## config.mk

```make
export PLATFORM = asap7
export DESIGN_NAME = led_sweeper
export DESIGN_NICKNAME = d
export VERILOG_FILES = /design/src/rtl/led_sweeper_pkg.sv /design/src/rtl/led_sweeper_tick_div.sv /design/src/rtl/led_sweeper.sv
export SDC_FILE = /design/constraint.sdc
export NUM_CORES = 1
export LEC_CHECK = 0
export BUFFER_PORTS_ARGS = -buffer_cell BUFx2_ASAP7_75t_R
export CORE_AREA = 1 1 8.8 9
export CORNER = BC
export CTS_CLUSTER_SIZE = 20
export DETAILED_ROUTE_END_ITERATION = 8
export DIE_AREA = 0 0 9.8 10
export GPL_TIMING_DRIVEN = 0
export HOLD_SLACK_MARGIN = 15.0
export PLACE_DENSITY = 0.85
export SETUP_SLACK_MARGIN = 30.0
export SLEW_MARGIN = 20
export SYNTH_ARGS = -nofsm -noshare
export SYNTH_HDL_FRONTEND = slang
export SYNTH_SLANG_ARGS = --single-unit
```

## constraint.sdc

```tcl
# times in ps, capacitances in fF
create_clock -name i_clk -period 515 [get_ports i_clk]
set_input_delay 0 -clock i_clk [delete_from_list [all_inputs] [get_ports i_clk]]
set_output_delay 0 -clock i_clk [all_outputs]
set_load 2 [all_outputs]
```

## src/rtl/led_sweeper_pkg.sv

```systemverilog
// Shared definitions for the LED sweeper: pattern mode encodings and
// the position-width helper used by every instance.
package led_sweeper_pkg;

    typedef enum logic [1:0] {
        MODE_BOUNCE    = 2'd0,
        MODE_RING_UP   = 2'd1,
        MODE_RING_DOWN = 2'd2,
        MODE_FREEZE    = 2'd3
    } mode_e;

    // Width of a position index for a bank of w LEDs, never below one bit.
    function automatic int pos_width(input int w);
        return (w > 1) ? $clog2(w) : 1;
    endfunction

endpackage

```

## src/rtl/led_sweeper_tick_div.sv

```systemverilog
// Step prescaler: emits one tick every (i_div + 1) enabled clocks.
// The tick uses a >= compare so that lowering i_div mid-count ticks on
// the very next enabled clock instead of running the counter around.
module led_tick_div #(
    parameter int DIV_W = 24
) (
    input  logic             i_clk,
    input  logic             i_reset,
    input  logic             i_en,
    input  logic [DIV_W-1:0] i_div,
    output logic             o_tick
);

    logic [DIV_W-1:0] cnt_q, cnt_d;

    // Tick decision and next count; count holds while disabled.
    always_comb begin
        o_tick = i_en && (cnt_q >= i_div);
        cnt_d  = cnt_q;
        if (i_en) begin
            cnt_d = o_tick ? '0 : cnt_q + DIV_W'(1);
        end
    end

    // Counter register with synchronous reset.
    always_ff @(posedge i_clk) begin
        if (i_reset) begin
            cnt_q <= '0;
        end else begin
            cnt_q <= cnt_d;
        end
    end

endmodule

```

## src/rtl/led_sweeper.sv

```systemverilog
// One-hot LED position generator. A single lit LED moves across a
// WIDTH-bit bank on prescaled ticks in bounce, ring-up, ring-down or
// freeze patterns. All outputs come straight from registers.
module led_sweeper
    import led_sweeper_pkg::*;
#(
    parameter int WIDTH = 8,
    parameter int DIV_W = 24,
    localparam int POS_W = pos_width(WIDTH)
) (
    input  logic             i_clk,
    input  logic             i_reset,
    input  logic             i_en,
    input  logic [1:0]       i_mode,
    input  logic [DIV_W-1:0] i_div,
    output logic [WIDTH-1:0] o_led,
    output logic [POS_W-1:0] o_pos,
    output logic             o_dir,
    output logic             o_wrap
);

    localparam logic [POS_W-1:0] POS_MAX = POS_W'(WIDTH - 1);

    logic             tick;
    mode_e            mode;
    logic             go_up;
    logic [POS_W-1:0] pos_q, pos_d;
    logic             dir_q, dir_d;
    logic             wrap_q, wrap_d;
    logic [WIDTH-1:0] led_q, led_d;

    led_tick_div #(
        .DIV_W (DIV_W)
    ) u_tick_div (
        .i_clk   (i_clk),
        .i_reset (i_reset),
        .i_en    (i_en),
        .i_div   (i_div),
        .o_tick  (tick)
    );

    // Mode is only acted upon on a tick, so it needs no separate register.
    always_comb mode = mode_e'(i_mode);

    // Next position/direction/wrap; the one-hot drive is decoded from the
    // next position so it lands on the same edge as o_pos.
    always_comb begin
        pos_d  = pos_q;
        dir_d  = dir_q;
        wrap_d = 1'b0;
        go_up  = 1'b0;
        if (tick) begin
            case (mode)
                MODE_BOUNCE: begin
                    // The ends override the stored direction so a pattern
                    // entered at either end never tries to step off the bank.
                    if (pos_q == '0) begin
                        go_up = 1'b1;
                    end else if (pos_q == POS_MAX) begin
                        go_up = 1'b0;
                    end else begin
                        go_up = !dir_q;
                    end
                    if (go_up) begin
                        pos_d = pos_q + POS_W'(1);
                        dir_d = (pos_d == POS_MAX);
                    end else begin
                        pos_d  = pos_q - POS_W'(1);
                        dir_d  = (pos_d != '0);
                        wrap_d = (pos_d == '0);
                    end
                end
                MODE_RING_UP: begin
                    dir_d = 1'b0;
                    if (pos_q == POS_MAX) begin
                        pos_d  = '0;
                        wrap_d = 1'b1;
                    end else begin
                        pos_d = pos_q + POS_W'(1);
                    end
                end
                MODE_RING_DOWN: begin
                    dir_d = 1'b1;
                    if (pos_q == '0) begin
                        pos_d  = POS_MAX;
                        wrap_d = 1'b1;
                    end else begin
                        pos_d = pos_q - POS_W'(1);
                    end
                end
                default: begin
                    // Freeze: position and direction hold, no wrap.
                end
            endcase
        end
        led_d = WIDTH'(1) << pos_d;
    end

    // State and output registers with synchronous reset.
    always_ff @(posedge i_clk) begin
        if (i_reset) begin
            pos_q  <= '0;
            dir_q  <= 1'b0;
            wrap_q <= 1'b0;
            led_q  <= WIDTH'(1);
        end else begin
            pos_q  <= pos_d;
            dir_q  <= dir_d;
            wrap_q <= wrap_d;
            led_q  <= led_d;
        end
    end

    assign o_led  = led_q;
    assign o_pos  = pos_q;
    assign o_dir  = dir_q;
    assign o_wrap = wrap_q;

endmodule
```

## asap7_excerpts/config.mk

```make
# From asap7/config.mk (excerpt)
# A value set with ?= is a default, which the design's own settings replace.
export DONT_USE_CELLS          = *x1p*_ASAP7* *xp*_ASAP7*
export DONT_USE_CELLS          += SDF* ICG*
export IO_PLACER_H             ?= M4
export IO_PLACER_V             ?= M5
export MIN_ROUTING_LAYER       ?= M2
export MIN_CLK_ROUTING_LAYER   ?= M4
export MAX_ROUTING_LAYER       ?= M7
```

## asap7_excerpts/tech.lef

```lef
# From asap7/lef/asap7_tech_1x_201209.lef (excerpt)
LAYER M2
  TYPE ROUTING ;
  DIRECTION HORIZONTAL ;
  WIDTH 0.018 ;
  PITCH 0.045 0.036 ;
END M2
LAYER M3
  TYPE ROUTING ;
  DIRECTION VERTICAL ;
  PITCH 0.036 ;
  WIDTH 0.018 ;
END M3
LAYER M4
  TYPE ROUTING ;
  DIRECTION HORIZONTAL ;
  PITCH 0.048 ;
  WIDTH 0.024 ;
END M4
LAYER M5
  TYPE ROUTING ;
  DIRECTION VERTICAL ;
  PITCH 0.048 ;
  WIDTH 0.024 ;
END M5
LAYER M6
  TYPE ROUTING ;
  DIRECTION HORIZONTAL ;
  PITCH 0.064 ;
  WIDTH 0.032 ;
END M6
LAYER M7
  TYPE ROUTING ;
  DIRECTION VERTICAL ;
  PITCH 0.064 ;
  WIDTH 0.032 ;
  TYPE ROUTING ;
  DIRECTION VERTICAL ;
END M7
# From asap7/lef/asap7sc7p5t_28_R_1x_220121a.lef (excerpt)
SITE asap7sc7p5t
  CLASS CORE ;
  SIZE 0.054 BY 0.270 ;
END asap7sc7p5t
```

## asap7_excerpts/setRC.tcl

```tcl
# From asap7/setRC.tcl (excerpt)
# kohm/um and fF/um, for estimates until the routed wires are extracted.
set_layer_rc -layer M2 -resistance 4.62311E-02 -capacitance 1.84542E-01
set_layer_rc -layer M3 -resistance 3.63251E-02 -capacitance 1.53955E-01
set_layer_rc -layer M4 -resistance 2.03083E-02 -capacitance 1.89434E-01
set_layer_rc -layer M5 -resistance 1.93005E-02 -capacitance 1.71593E-01
set_layer_rc -layer M6 -resistance 1.18619E-02 -capacitance 1.76146E-01
set_layer_rc -layer M7 -resistance 1.25311E-02 -capacitance 1.47030E-01
set_wire_rc -signal -resistance 3.23151E-02 -capacitance 1.73323E-01
set_wire_rc -clock -resistance 5.13971E-02 -capacitance 1.44549E-01
```

## asap7_excerpts/cells.lib

```liberty
/* An excerpt, not the whole library; the values are those that the flow read. It holds, for a
   selection of cell families, the type with the most total area after synthesis of run 1. Some
   cells of the worst setup path after synthesis of run 1 are included. Delay tables are given for
   some arcs of that path, cut to the rows and columns near its slews and loads. Units and nominal
   conditions, the same in each file, are given once. Everything else is left out. */
/* asap7/lib/NLDM/asap7sc7p5t_AO_RVT_FF_nldm_211120.lib.gz */
library (asap7sc7p5t_AO_RVT_FF_nldm_211120) {
  delay_model : table_lookup;
  capacitive_load_unit (1,ff);
  leakage_power_unit : "1pW";
  time_unit : "1ps";
  voltage_unit : "1V";
  nom_temperature : 0;
  nom_voltage : 0.77;
  operating_conditions (PVT_0P77V_0C) {
    process : 1;
    temperature : 0;
    voltage : 0.77;
  }
  cell (AOI221x1_ASAP7_75t_R) {
    area : 0.20412;
    leakage_power () {
      value : 61.2019;
    }
    pin (Y) {
      direction : output;
      function : "(!A1 * !B1 * !C) + (!A1 * !B2 * !C) + (!A2 * !B1 * !C) + (!A2 * !B2 * !C)";
      max_capacitance : 46.08;
    }
    pin (A1) {
      direction : input;
      capacitance : 0.975663;
    }
    pin (A2) {
      direction : input;
      capacitance : 0.929709;
    }
    pin (B1) {
      direction : input;
      capacitance : 0.978058;
    }
    pin (B2) {
      direction : input;
      capacitance : 0.937198;
    }
    pin (C) {
      direction : input;
      capacitance : 0.953341;
    }
  }
}
/* asap7/lib/NLDM/asap7sc7p5t_SIMPLE_RVT_FF_nldm_211120.lib.gz */
library (asap7sc7p5t_SIMPLE_RVT_FF_nldm_250407) {
  lu_table_template (delay_template_7x7) {
    variable_1 : input_net_transition;
    variable_2 : total_output_net_capacitance;
  }
  cell (AND2x2_ASAP7_75t_R) {
    area : 0.08748;
    pin (Y) {
      direction : output;
      function : "(A * B)";
      max_capacitance : 92.16;
      timing () {
        related_pin : "B";
        timing_sense : positive_unate;
        timing_type : combinational;
        cell_rise (delay_template_7x7) {
          index_1 ("5, 10");
          index_2 ("1.44, 2.88, 5.76");
          values ( \
            "14.5526, 17.064, 21.3821", \
            "16.0074, 18.5079, 22.8394" \
          );
        }
      }
    }
    pin (A) {
      direction : input;
      capacitance : 0.565527;
    }
    pin (B) {
      direction : input;
      capacitance : 0.577011;
    }
  }
  cell (AND3x1_ASAP7_75t_R) {
    area : 0.08748;
    cell_leakage_power : 64.4823;
    leakage_power () {
      value : 64.4823;
    }
    pin (Y) {
      direction : output;
      function : "(A * B * C)";
      max_capacitance : 46.08;
    }
    pin (A) {
      direction : input;
      capacitance : 0.653322;
    }
    pin (B) {
      direction : input;
      capacitance : 0.612447;
    }
    pin (C) {
      direction : input;
      capacitance : 0.645417;
    }
  }
  cell (NAND2x1_ASAP7_75t_R) {
    area : 0.08748;
    cell_leakage_power : 73.0228;
    leakage_power () {
      value : 73.0228;
    }
    pin (Y) {
      direction : output;
      function : "(!A) + (!B)";
      max_capacitance : 46.08;
    }
    pin (A) {
      direction : input;
      capacitance : 1.07898;
    }
    pin (B) {
      direction : input;
      capacitance : 1.08055;
    }
  }
  cell (OR5x1_ASAP7_75t_R) {
    area : 0.11664;
    pin (Y) {
      direction : output;
      function : "(A) + (B) + (C) + (D) + (E)";
      max_capacitance : 46.08;
      timing () {
        related_pin : "C";
        timing_sense : positive_unate;
        timing_type : combinational;
        cell_fall (delay_template_7x7) {
          index_1 ("5, 10, 20");
          index_2 ("0.72, 1.44, 2.88");
          values ( \
            "29.7342, 32.9143, 38.0693", \
            "30.6795, 33.8577, 39.0094", \
            "32.4741, 35.6496, 40.7989" \
          );
        }
      }
    }
    pin (A) {
      direction : input;
      capacitance : 0.56734;
    }
    pin (B) {
      direction : input;
      capacitance : 0.522478;
    }
    pin (C) {
      direction : input;
      capacitance : 0.520474;
    }
    pin (D) {
      direction : input;
      capacitance : 0.52088;
    }
    pin (E) {
      direction : input;
      capacitance : 0.561649;
    }
  }
  cell (XNOR2x2_ASAP7_75t_R) {
    area : 0.16038;
    cell_leakage_power : 154.365;
    leakage_power () {
      value : 154.365;
    }
    pin (Y) {
      direction : output;
      function : "(A * B) + (!A * !B)";
      max_capacitance : 92.16;
    }
    pin (A) {
      direction : input;
      capacitance : 1.08224;
    }
    pin (B) {
      direction : input;
      capacitance : 1.01434;
    }
  }
  cell (XOR2x2_ASAP7_75t_R) {
    area : 0.16038;
    pin (Y) {
      direction : output;
      function : "(A * !B) + (!A * B)";
      max_capacitance : 92.16;
      timing () {
        related_pin : "B";
        timing_sense : non_unate;
        timing_type : combinational;
        cell_rise (delay_template_7x7) {
          index_1 ("5, 10, 20");
          index_2 ("1.44, 2.88, 5.76");
          values ( \
            "23.7563, 26.3745, 30.8549", \
            "25.3921, 28.0178, 32.4869", \
            "28.3523, 30.9757, 35.4471" \
          );
        }
      }
    }
    pin (A) {
      direction : input;
      capacitance : 0.995826;
    }
    pin (B) {
      direction : input;
      capacitance : 1.08174;
    }
  }
}
/* asap7/lib/NLDM/asap7sc7p5t_SEQ_RVT_FF_nldm_220123.lib */
library (asap7sc7p5t_SEQ_RVT_FF_nldm_220123) {
  lu_table_template (delay_template_7x7) {
    variable_1 : input_net_transition;
    variable_2 : total_output_net_capacitance;
  }
  cell (DFFHQNx1_ASAP7_75t_R) {
    area : 0.2916;
    leakage_power () {
      value : 150.698;
    }
    pin (QN) {
      direction : output;
      function : "IQN";
      max_capacitance : 46.08;
      timing () {
        related_pin : "CLK";
        timing_sense : non_unate;
        timing_type : rising_edge;
        cell_fall (delay_template_7x7) {
          index_1 ("5, 10");
          index_2 ("2.88, 5.76");
          values ( \
            "41.5655, 50.4255", \
            "43.095, 51.954" \
          );
        }
      }
    }
    pin (CLK) {
      direction : input;
      capacitance : 0.52201;
    }
    pin (D) {
      direction : input;
      capacitance : 0.62135;
    }
    ff (IQN,IQNN) {
      clocked_on : "CLK";
      next_state : "!D";
    }
  }
}
```

# Use of the excerpt's cells after synthesis of run 1
synth_cells_by_type:
  columns: ["lib_cell", "n", "total_area_um2"]
  rows:
  - ["DFFHQNx1", 37, 10.789]
  - ["XNOR2x2", 16, 2.566]
  - ["AND3x1", 28, 2.449]
  - ["AOI221x1", 7, 1.429]
  - ["NAND2x1", 16, 1.400]
  - ["AND2x2", 14, 1.225]
  - ["XOR2x2", 7, 1.123]
  - ["OR5x1", 7, 0.816]
  - ["other types (30)", 143, 14.318]
  - ["total", 275, 36.115]

# Slew, load and delay along the worst setup path after synthesis of run 1
# No wires, ideal clock.
synth_path_start:
  path_type: "register to register"
  launch_clock_arrival_ps: 0.0
synth_arcs:
  columns: ["lib_cell", "pins", "edges", "in_slew_ps", "fanout", "output_load_fF", "arc_delay_ps"]
  rows:
  - ["DFFHQNx1", "CLK->QN", "rise->fall", 0.0, 6, 4.58, 45.3]
  - ["OR2x2", "B->Y", "fall->fall", 32.7, 1, 0.56, 22.2]
  - ["OR5x1", "E->Y", "fall->fall", 6.6, 1, 0.69, 31.7]
  - ["BUFx3", "A->Y", "fall->fall", 11.4, 8, 5.23, 18.0]
  - ["OR5x1", "C->Y", "fall->fall", 12.0, 1, 1.33, 33.7]
  - ["BUFx6f", "A->Y", "fall->fall", 15.1, 8, 6.48, 16.9]
  - ["OR4x2", "C->Y", "fall->fall", 9.1, 3, 2.79, 35.0]
  - ["OR2x6", "B->Y", "fall->fall", 15.9, 4, 3.40, 21.3]
  - ["XOR2x2", "B->Y", "fall->rise", 9.0, 1, 0.58, 23.5]
  - ["AND2x2", "B->Y", "rise->rise", 6.9, 1, 0.62, 13.7]
synth_path_end:
  arrival_time_ps: 261.2
  required_ps: 500.0
  setup_slack_ps: 238.8

==> results of run 1 <==
[cell usage in the layout (no fill, tap or decap), types with 2 or more instances in the layout]
master / netlist / final
NAND3x1_ASAP7_75t_R: 2 / 2
AOI221x1_ASAP7_75t_R: 7 / 7
OR3x2_ASAP7_75t_R: 4 / 4
OR2x4_ASAP7_75t_R: 2 / 2
AND3x1_ASAP7_75t_R: 28 / 28
OA33x2_ASAP7_75t_R: 2 / 2
AND4x1_ASAP7_75t_R: 2 / 2
OR5x1_ASAP7_75t_R: 7 / 7
INVx1_ASAP7_75t_R: 18 / 18
OA21x2_ASAP7_75t_R: 8 / 8
AO21x1_ASAP7_75t_R: 13 / 13
OR3x1_ASAP7_75t_R: 11 / 11
AND2x2_ASAP7_75t_R: 14 / 14
OR2x2_ASAP7_75t_R: 8 / 8
XOR2x2_ASAP7_75t_R: 7 / 7
OA211x2_ASAP7_75t_R: 4 / 4
OAI22x1_ASAP7_75t_R: 2 / 2
OR4x2_ASAP7_75t_R: 2 / 2
NOR2x1_ASAP7_75t_R: 5 / 5
MAJx2_ASAP7_75t_R: 7 / 7
BUFx3_ASAP7_75t_R: 2 / 2
DFFHQNx1_ASAP7_75t_R: 37 / 37
AO221x1_ASAP7_75t_R: 2 / 2
OA22x2_ASAP7_75t_R: 5 / 5
OR4x1_ASAP7_75t_R: 11 / 11
NAND2x1_ASAP7_75t_R: 16 / 16
AOI211x1_ASAP7_75t_R: 2 / 2
BUFx2_ASAP7_75t_R: 12 / 69
OAI21x1_ASAP7_75t_R: 11 / 11
BUFx12_ASAP7_75t_R: 0 / 2
XNOR2x2_ASAP7_75t_R: 16 / 16
[stage by stage]
stage | hold slack (ps) | instance area, um2 | instances | total power [W]
after floorplan | 16.9 | 36.1 | 275 | 0.000129
after global placement | 33.6 | 40.6 | 372 | 0.000136
after detailed placement | 33.4 | 40.6 | 372 | 0.000136
after CTS | 15.3 | 42.4 | 392 | 0.000213
after global routing | 16.5 | 42.4 | 392 | 0.000217
final | 16.5 | 42.4 | 392 | 0.000213
[cells by family after synthesis]
kind of cell | count (synthesis) | share of synthesized area (%)
AO/OA/AOI/OAI | 61 | 22.0
flip-flops | 37 | 29.9
AND/OR/NAND/NOR | 113 | 29.6
adder cells (fa/ha/maj) | 7 | 2.54
buffers and inverters | 34 | 5.81
XOR/XNOR | 23 | 10.2
[path summary, 6_finish.rpt]
kind / from / endpoint / cells past startpoint
min reg2reg: u_tick_div.cnt_q[23] / u_tick_div.cnt_q[23] / 1
max: u_tick_div.cnt_q[2] / u_tick_div.cnt_q[23] / 9
min: i_reset / o_led[1] / 5
max reg2reg: u_tick_div.cnt_q[2] / u_tick_div.cnt_q[23] / 9
[flip-flops by register name, summed over array words and instances, names as in the netlist]
register / count
u_tick_div.cnt_q: 24
o_wrap: 1
o_pos: 3
o_led: 8
o_dir: 1
[final cells by class]
cell class,instances,area [um2]
multi-input combinational,204,23.2
fill,336,18.0
sequential,37,10.8
timing repair buffer,51,3.72
tap,58,1.69
buffer,16,1.31
clock buffer,8,0.904
inverter,18,0.787
[power groups by stage]
stage / sequential [W] / clock (W) / combinational, W
global route: 0.000109 / 0.0000812 / 0.0000263
detailed placement: 0.000114 / 0 / 0.0000228
finish: 0.000109 / 0.0000785 / 0.0000254
floorplan: 0.000114 / 0 / 0.0000152
global placement: 0.000114 / 0 / 0.0000226
CTS: 0.000109 / 0.0000786 / 0.0000253
[per-layer routing]
layer	wire (um)	track usage [%]	up-vias	share of wire (%)
M1	-	-	1112	-
M4	47	1.77	22	7.5
M5	23	2.84	0	3.7
M2	258	17.5	1434	41
M3	300	16.3	127	48
M7	0	0	-	0
M6	0	0	0	0
[worst max-delay path, cell delays in order (launching register included)]
cell and delay [ps]:
DFFHQNx1_ASAP7_75t_R 53, OR2x2_ASAP7_75t_R 24, OR5x1_ASAP7_75t_R 32, BUFx3_ASAP7_75t_R 19, OR5x1_ASAP7_75t_R 35, BUFx6f_ASAP7_75t_R 17
OR4x2_ASAP7_75t_R 36, OR2x6_ASAP7_75t_R 22, OR3x1_ASAP7_75t_R 24, AOI211x1_ASAP7_75t_R 11
==> qor.json, run 1 <==
{
  "status": {"value": "finished, final reports clean"},
  "cts_htree_levels": {"value": 2},
  "clock_latency_reported_for_the_late_side_of_the_worst_skew_pair": {"value": 39, "unit": "ps"},
  "crit_path_max_fanout": {"value": 8},
  "switchingPower": {"value": 0.0000491, "unit": "W"},
  "final_core_utilization": {"value": 70.2, "unit": "%"},
  "synth_fp_nets": {"value": 304},
  "worst_max_slew_pin_slew": {"value": 61.1, "unit": "ps"},
  "synth_sequential_area_ratio": {"value": 29.9, "unit": "%"},
  "critical_path.startpoint_type": {"value": "flop"},
  "setup_viol_count_final": {"value": 0},
  "clock.fmax": {"value": 3.50, "unit": "GHz"},
  "swShare": {"value": 23.1, "unit": "%"},
  "detail_route.first_pass.iterations": {"value": 4},
  "drt_wl_total": {"value": 630, "unit": "um"},
  "ctsLongestPathBuffers": {"value": 2},
  "period_minus_slack": {"value": 285, "unit": "ps"},
  "tritoncts_clock_tree": {"value": "done"},
  "clkSlewWorstSetupHoldPaths": {"value": 23, "unit": "ps"},
  "post_synth_instance_area": {"value": 36.1, "unit": "um2"},
  "final_net_count": {"value": 362},
  "synth_top_area_cell": {"value": "DFFHQNx1_ASAP7_75t_R"},
  "placeableCoreArea": {"value": 60.5, "unit": "um2"},
  "slew_headroom": {"value": 80.9, "unit": "%"},
  "row_count": {"value": 29},
  "grt_overflow_total": {"value": 0},
  "setup.worst_path.class": {"value": "flop to flop"},
  "post_cts.repair.setup_buffers": {"value": 0},
  "p_clk_share": {"value": 36.8, "unit": "%"},
  "ant_nets": {"value": 0},
  "synthArstFlopShare": {"value": 0, "unit": "%"},
  "p_leak": {"value": 28.4, "unit": "nW"},
  "initialDrtViolationCount": {"value": 27},
  "die_area": {"value": 98.0, "unit": "um2"},
  "place.gp.congestion": {"value": 0.516},
  "tritoncts_num_sinks": {"value": 37},
  "ir_worst_vdd": {"value": 1410, "unit": "uV"},
  "io_buffer_count": {"value": 39},
  "synth.lib_cells_used.distinct": {"value": 38},
  "chipHeight": {"value": 10, "unit": "um"},
  "period_share": {"value": 55.4, "unit": "%"},
  "netlist.area_leader.share": {"value": 29.9, "unit": "%"},
  "hold_violations": {"value": 0},
  "hold_path_class": {"value": "input pin to flop"},
  "via_count_of_the_first_global_routing_pass": {"value": 2495},
  "worst-endpoint-arrival": {"value": 314, "unit": "ps"},
  "rsz_0062_raised_after_global_routing": {"value": "no"},
  "detail_route.vias_per_cell": {"value": 6.88},
  "synth_flop_cell": {"value": "DFFHQNx1_ASAP7_75t_R"},
  "ctsResizeCount": {"value": 0},
  "hpwl": {"value": 471, "unit": "um"},
  "fin_ws": {"value": 230, "unit": "ps"},
  "reg2reg_slack": {"value": 230, "unit": "ps"},
  "drv_cap": {"value": 0},
  "p_per_area": {"value": 5020, "unit": "nW/um2"},
  "sequentialPowerShare": {"value": 51.3, "unit": "%"},
  "pwr-share-comb": {"value": 11.9, "unit": "%"},
  "cellInternalPower": {"value": 0.000164, "unit": "W"},
  "boundaryPins": {"value": 42},
  "grt_max_degree": {"value": 12},
  "detail_route.wl_per_cell": {"value": 1.61, "unit": "um"},
  "share_of_layout_cells_above_drive_strength_1": {"value": 47.0, "unit": "%"},
  "area_growth_syn_to_layout": {"value": 17.5, "unit": "%"},
  "groute.usage.overall": {"value": 7.95, "unit": "%"},
  "num_antenna_cells": {"value": 0},
  "grt_first_pass_wirelength": {"value": 1030, "unit": "um"},
  "postSynthRegisterBits": {"value": 37},
  "drc_errors": {"value": 0},
  "die-width": {"value": 9.80, "unit": "um"},
  "crit_path_end_kind": {"value": "flop"},
  "finalSetupTns": {"value": 0, "unit": "ps"},
  "cp_data_required_time": {"value": 543, "unit": "ps"},
  "pre_cts_ws": {"value": 230, "unit": "ps"},
  "slew_viol_final": {"value": 0},
  "root_buffer": {"value": "BUFx2_ASAP7_75t_R"},
  "ctsHoldBuffers": {"value": 12},
  "dr_total_vias": {"value": 2695},
  "postSynthAreaPerCell": {"value": 0.131, "unit": "um2"},
  "largest_cells_by_area_after_synthesis": {"value": "DFFHQNx1_ASAP7_75t_R (30%), XNOR2x2_ASAP7_75t_R (7.1%), AND3x1_ASAP7_75t_R (6.8%)"},
  "initial_utilization": {"value": 59.7, "unit": "%"},
  "tritoncts.num_buffers": {"value": 5},
  "yosys_warnings": {"value": 1},
  "yosysMostFrequentCell": {"value": "DFFHQNx1_ASAP7_75t_R"},
  "syn-instance-count": {"value": 275},
  "synth_common_cells": {"value": "DFFHQNx1_ASAP7_75t_R (37), AND3x1_ASAP7_75t_R (28), INVx1_ASAP7_75t_R (18)"},
  "timing.clock.skew": {"value": 3.67, "unit": "ps"}
}
Power figures use the tool's default switching activity.
==> run 2, diff against run 1 <==
--- a/config.mk
+++ b/config.mk
@@ -6,14 +6,14 @@
 export NUM_CORES = 1
 export LEC_CHECK = 0
 export BUFFER_PORTS_ARGS = -buffer_cell BUFx2_ASAP7_75t_R
-export CORE_AREA = 1 1 8.8 9
+export CORE_AREA = 1 1 9 9.2
 export CORNER = BC
 export CTS_CLUSTER_SIZE = 20
 export DETAILED_ROUTE_END_ITERATION = 8
-export DIE_AREA = 0 0 9.8 10
+export DIE_AREA = 0 0 10 10.2
 export GPL_TIMING_DRIVEN = 0
 export HOLD_SLACK_MARGIN = 15.0
-export PLACE_DENSITY = 0.85
+export PLACE_DENSITY = 0.81
 export SETUP_SLACK_MARGIN = 30.0
 export SLEW_MARGIN = 20
 export SYNTH_ARGS = -nofsm -noshare
==> constraint.sdc (replaced) <==
# times in ps, capacitances in fF
create_clock -name i_clk -period 264 [get_ports i_clk]
set_input_delay 0 -clock i_clk [delete_from_list [all_inputs] [get_ports i_clk]]
set_output_delay 0 -clock i_clk [all_outputs]
set_load 2 [all_outputs]
==> run 2 against run 1 <==
Sequential power is 95% higher. Sequential share of layout area is 1.4 points lower. Via count is 6.2% higher. Highest routed layer unchanged. Power is 86% higher. Sequential cell count stayed put. Fmax is 15% higher. Clock power is 67% higher. Register-to-register slack worse by 210 ps. Combinational power is 110% higher. Utilization is 0.42 points higher. Critical endpoint is now o_led[4].
==> qor.json, run 2 (same netlist as run 1, synthesis figures left out) <==
{
  "status": {"value": "finished, final reports clean"},
  "p_per_area": {"value": 8750, "unit": "nW/um2", "change": "+74%"},
  "final_common_cell": {"value": "BUFx2_ASAP7_75t_R"},
  "boundaryPins": {"value": 42, "change": "unchanged"},
  "hpwl": {"value": 480, "unit": "um", "change": "+1.8%"},
  "crit_start": {"value": "u_tick_div.cnt_q[23]"},
  "tritoncts.num_buffers": {"value": 5, "change": "unchanged"},
  "reg2reg_slack": {"value": 15, "unit": "ps", "change": "-214 ps"},
  "grt_first_pass_wirelength": {"value": 1110, "unit": "um", "change": "+7.6%"},
  "ant_nets": {"value": 0, "change": "unchanged"},
  "switchingPower": {"value": 0.000101, "unit": "W", "change": "+110%"},
  "fillerInstances": {"value": 327, "change": "-2.7%"},
  "m2Wirelength": {"value": 263, "unit": "um", "change": "+1.9%"},
  "via_count_of_the_first_global_routing_pass": {"value": 2612, "change": "+4.7%"},
  "chipHeight": {"value": 10.2, "unit": "um", "change": "+2.0%"},
  "drt_wl_total": {"value": 692, "unit": "um", "change": "+9.8%"},
  "drv_cap": {"value": 0, "change": "unchanged"},
  "share_of_layout_cells_above_drive_strength_1": {"value": 53.9, "unit": "%", "change": "+6.9 points"},
  "clock_latency_reported_for_the_late_side_of_the_worst_skew_pair": {"value": 40, "unit": "ps", "change": "about the same"},
  "setup.worst_path.class": {"value": "flop to flop"},
  "ctsLongestPathBuffers": {"value": 2, "change": "unchanged"},
  "num_antenna_cells": {"value": 0, "change": "unchanged"},
  "placeableCoreArea": {"value": 64.3, "unit": "um2", "change": "+6.3%"},
  "hold_path_class": {"value": "input pin to flop"},
  "final_net_count": {"value": 386, "change": "+6.6%"},
  "grt_overflow_total": {"value": 0, "change": "unchanged"},
  "place.gp.congestion": {"value": 0.550, "change": "+6.5%"},
  "drc_errors": {"value": 0, "change": "unchanged"},
  "slew_headroom": {"value": 77.4, "unit": "%", "change": "-3.5 points"},
  "cellInternalPower": {"value": 0.000296, "unit": "W", "change": "+81%"},
  "worst_max_slew_pin_slew": {"value": 72.4, "unit": "ps", "change": "+11.3 ps"},
  "pwr-share-comb": {"value": 13.5, "unit": "%", "change": "+1.6 points"},
  "beginning_of_the_worst_register_to_register_path": {"value": "u_tick_div.cnt_q[23]"},
  "row_count": {"value": 30, "change": "+3.4%"},
  "critical_path.startpoint_type": {"value": "flop"},
  "final-seq-area": {"value": 10.9, "unit": "um2", "change": "+0.95%"},
  "dpl.cell_count": {"value": 374, "change": "+0.54%"},
  "worst-endpoint-arrival": {"value": 276, "unit": "ps", "change": "-38 ps"},
  "tritoncts_num_sinks": {"value": 37, "change": "unchanged"},
  "period_minus_slack": {"value": 249, "unit": "ps", "change": "-36.7 ps"},
  "regMostFlops": {"value": "u_tick_div.cnt_q"},
  "worst_r2r_path_depth": {"value": 8, "change": "-1"},
  "setup_viol_count_final": {"value": 0, "change": "unchanged"},
  "io_buffer_count": {"value": 39, "change": "unchanged"},
  "detail_route.wl_per_cell": {"value": 1.66, "unit": "um", "change": "+3.0%"},
  "finish.cell_count_without_fillers": {"value": 418, "change": "+6.6%"},
  "ir_worst_vdd": {"value": 3450, "unit": "uV", "change": "+140%"},
  "die-width": {"value": 10, "unit": "um", "change": "+2.0%"},
  "period_share": {"value": 94.2, "unit": "%", "change": "+39 points"},
  "cp-endpoint": {"value": "o_led[4]"},
  "area_growth_syn_to_layout": {"value": 25.7, "unit": "%"},
  "groute.usage.overall": {"value": 8.23, "unit": "%", "change": "+0.28 points"},
  "initial_utilization": {"value": 56.2, "unit": "%", "change": "-3.6 points"},
  "flip_flop_count_of_the_largest_register_after_layout": {"value": 24, "change": "unchanged"},
  "clkSlewWorstSetupHoldPaths": {"value": 29, "unit": "ps", "change": "+5 ps"},
  "hold_violations": {"value": 0, "change": "unchanged"},
  "detailroute.wirelength.m3": {"value": 330, "unit": "um", "change": "+10%"},
  "crit_path_end_kind": {"value": "flop"},
  "die_area": {"value": 102, "unit": "um2", "change": "+4.1%"},
  "cp_data_required_time": {"value": 291, "unit": "ps", "change": "-252 ps"},
  "cts_htree_levels": {"value": 2, "change": "unchanged"},
  "swShare": {"value": 25.4, "unit": "%", "change": "+2.3 points"},
  "clock.fmax": {"value": 4.02, "unit": "GHz", "change": "+15%"},
  "r2r_endpoint": {"value": "o_led[4]"},
  "detail_route.vias_per_cell": {"value": 6.85, "change": "-0.41%"},
  "root_buffer": {"value": "BUFx2_ASAP7_75t_R"},
  "p_clk_share": {"value": 33.0, "unit": "%", "change": "-3.8 points"},
  "tritoncts_clock_tree": {"value": "done"},
  "grt_max_degree": {"value": 13, "change": "+1"},
  "p_leak": {"value": 33.4, "unit": "nW", "change": "+17%"},
  "slew_viol_final": {"value": 0, "change": "unchanged"},
  "dr_total_vias": {"value": 2862, "change": "+6.2%"},
  "sequentialPowerShare": {"value": 53.5, "unit": "%", "change": "+2.2 points"},
  "initialDrtViolationCount": {"value": 30, "change": "+11%"},
  "detail_route.first_pass.iterations": {"value": 3, "change": "-1"},
  "timing.clock.skew": {"value": 4.46, "unit": "ps", "change": "+0.785 ps"},
  "crit_path_max_fanout": {"value": 9, "change": "+1"},
  "final_core_utilization": {"value": 70.6, "unit": "%", "change": "+0.42 points"},
  "multi_input_area": {"value": 23.7, "unit": "um2", "change": "+2.0%"},
  "layout.cells.most_common_list": {"value": "BUFx2_ASAP7_75t_R (63), DFFHQNx1_ASAP7_75t_R (30), AND3x1_ASAP7_75t_R (27), BUFx3_ASAP7_75t_R (25), INVx1_ASAP7_75t_R (18)"},
  "rsz_0062_raised_after_global_routing": {"value": "yes"},
  "wl_m4": {"value": 72, "unit": "um", "change": "+53%"}
}
==> run 2: cell count changes in the layout (fill, tap and decap cells not counted), moves of 2 or more <==
cell | before | now
BUFx6f_ASAP7_75t_R | 1 | 6
INVx3_ASAP7_75t_R | 0 | 2
NAND3x1_ASAP7_75t_R | 2 | 0
BUFx2_ASAP7_75t_R | 69 | 63
DFFHQNx2_ASAP7_75t_R | 0 | 7
NAND3x2_ASAP7_75t_R | 0 | 2
BUFx3_ASAP7_75t_R | 2 | 25
DFFHQNx1_ASAP7_75t_R | 37 | 30
==> run 2: layout make-up <==
cell class,instances,share of cell area (%)
clock inverters,2,0.321
well taps,60,3.85
inverters,18,1.73
multi-input cells,204,52.2
clock buffers,6,1.32
repair buffers,75,13.2
plain buffers,16,3.34
flip-flops and latches,37,24.0
==> run 2: metrics by stage <==
step	area (um2)	hold slack [ps]	power [W]	TNS [ps]	worst slack (ps)
after floorplan	36.6	16.9	0.000252	-6.17	-5.51
after global placement	41.2	33.5	0.000267	-28.1	-13.5
after detailed placement	41.2	33.6	0.000267	-29.1	-13.8
after CTS	43.9	16.4	0.000396	0	15.6
after global routing	45.4	18.3	0.000404	0	9.20
final	45.4	17.8	0.000397	0	15.3
==> run 2: power by group through the flow <==
stage	clock network, W	registers (W)	logic, W
floorplan	0	0.000222	0.0000305
global placement	0	0.000222	0.0000449
detailed placement	0	0.000222	0.0000454
CTS	0.000132	0.000213	0.0000511
global route	0.000136	0.000213	0.0000555
finish	0.000131	0.000213	0.0000536
==> run 2: timing repair <==
item	4_1_cts	5_1_grt
setup buffers	11	12
pin swaps	4	5
hold buffers	11	0
gates resized for setup	7	12
hold endpoints to repair	28	0
cloned	1	1
setup endpoints to repair	26	28
==> run 2: worst min path at each step <==
| stage | from | end | cells after the start |
|---|---|---|---|
| 2_1_floorplan | i_reset | u_tick_div.cnt_q[23] | 2 |
| 3_3_place_gp | i_en | u_tick_div.cnt_q[0] | 3 |
| 3_5_place_dp | i_en | u_tick_div.cnt_q[0] | 3 |
| 4_1_cts | i_mode[0] | o_wrap | 4 |
| 5_1_grt | i_mode[1] | o_wrap | 5 |
| 6_report | i_mode[1] | o_wrap | 5 |
==> run 2: critical path, cell delays in order, from the launching register on <==
cell and delay [ps]:
DFFHQNx1_ASAP7_75t_R 45, XNOR2x2_ASAP7_75t_R 28, OR5x1_ASAP7_75t_R 40, OR5x1_ASAP7_75t_R 31
AO211x2_ASAP7_75t_R 23, NAND3x2_ASAP7_75t_R 19, BUFx3_ASAP7_75t_R 23, OAI21x1_ASAP7_75t_R 10
AOI221x1_ASAP7_75t_R 12
==> run 2: routing by layer <==
metal / up-vias / part of all wire (%) / global-route usage [%]
M3: 191 / 48 / 16.6
M7: - / 0 / 0
M2: 1479 / 38 / 18.8
M1: 1158 / - / -
M5: 0 / 3.8 / 2.06
M4: 34 / 10 / 2.32
M6: 0 / 0 / 0
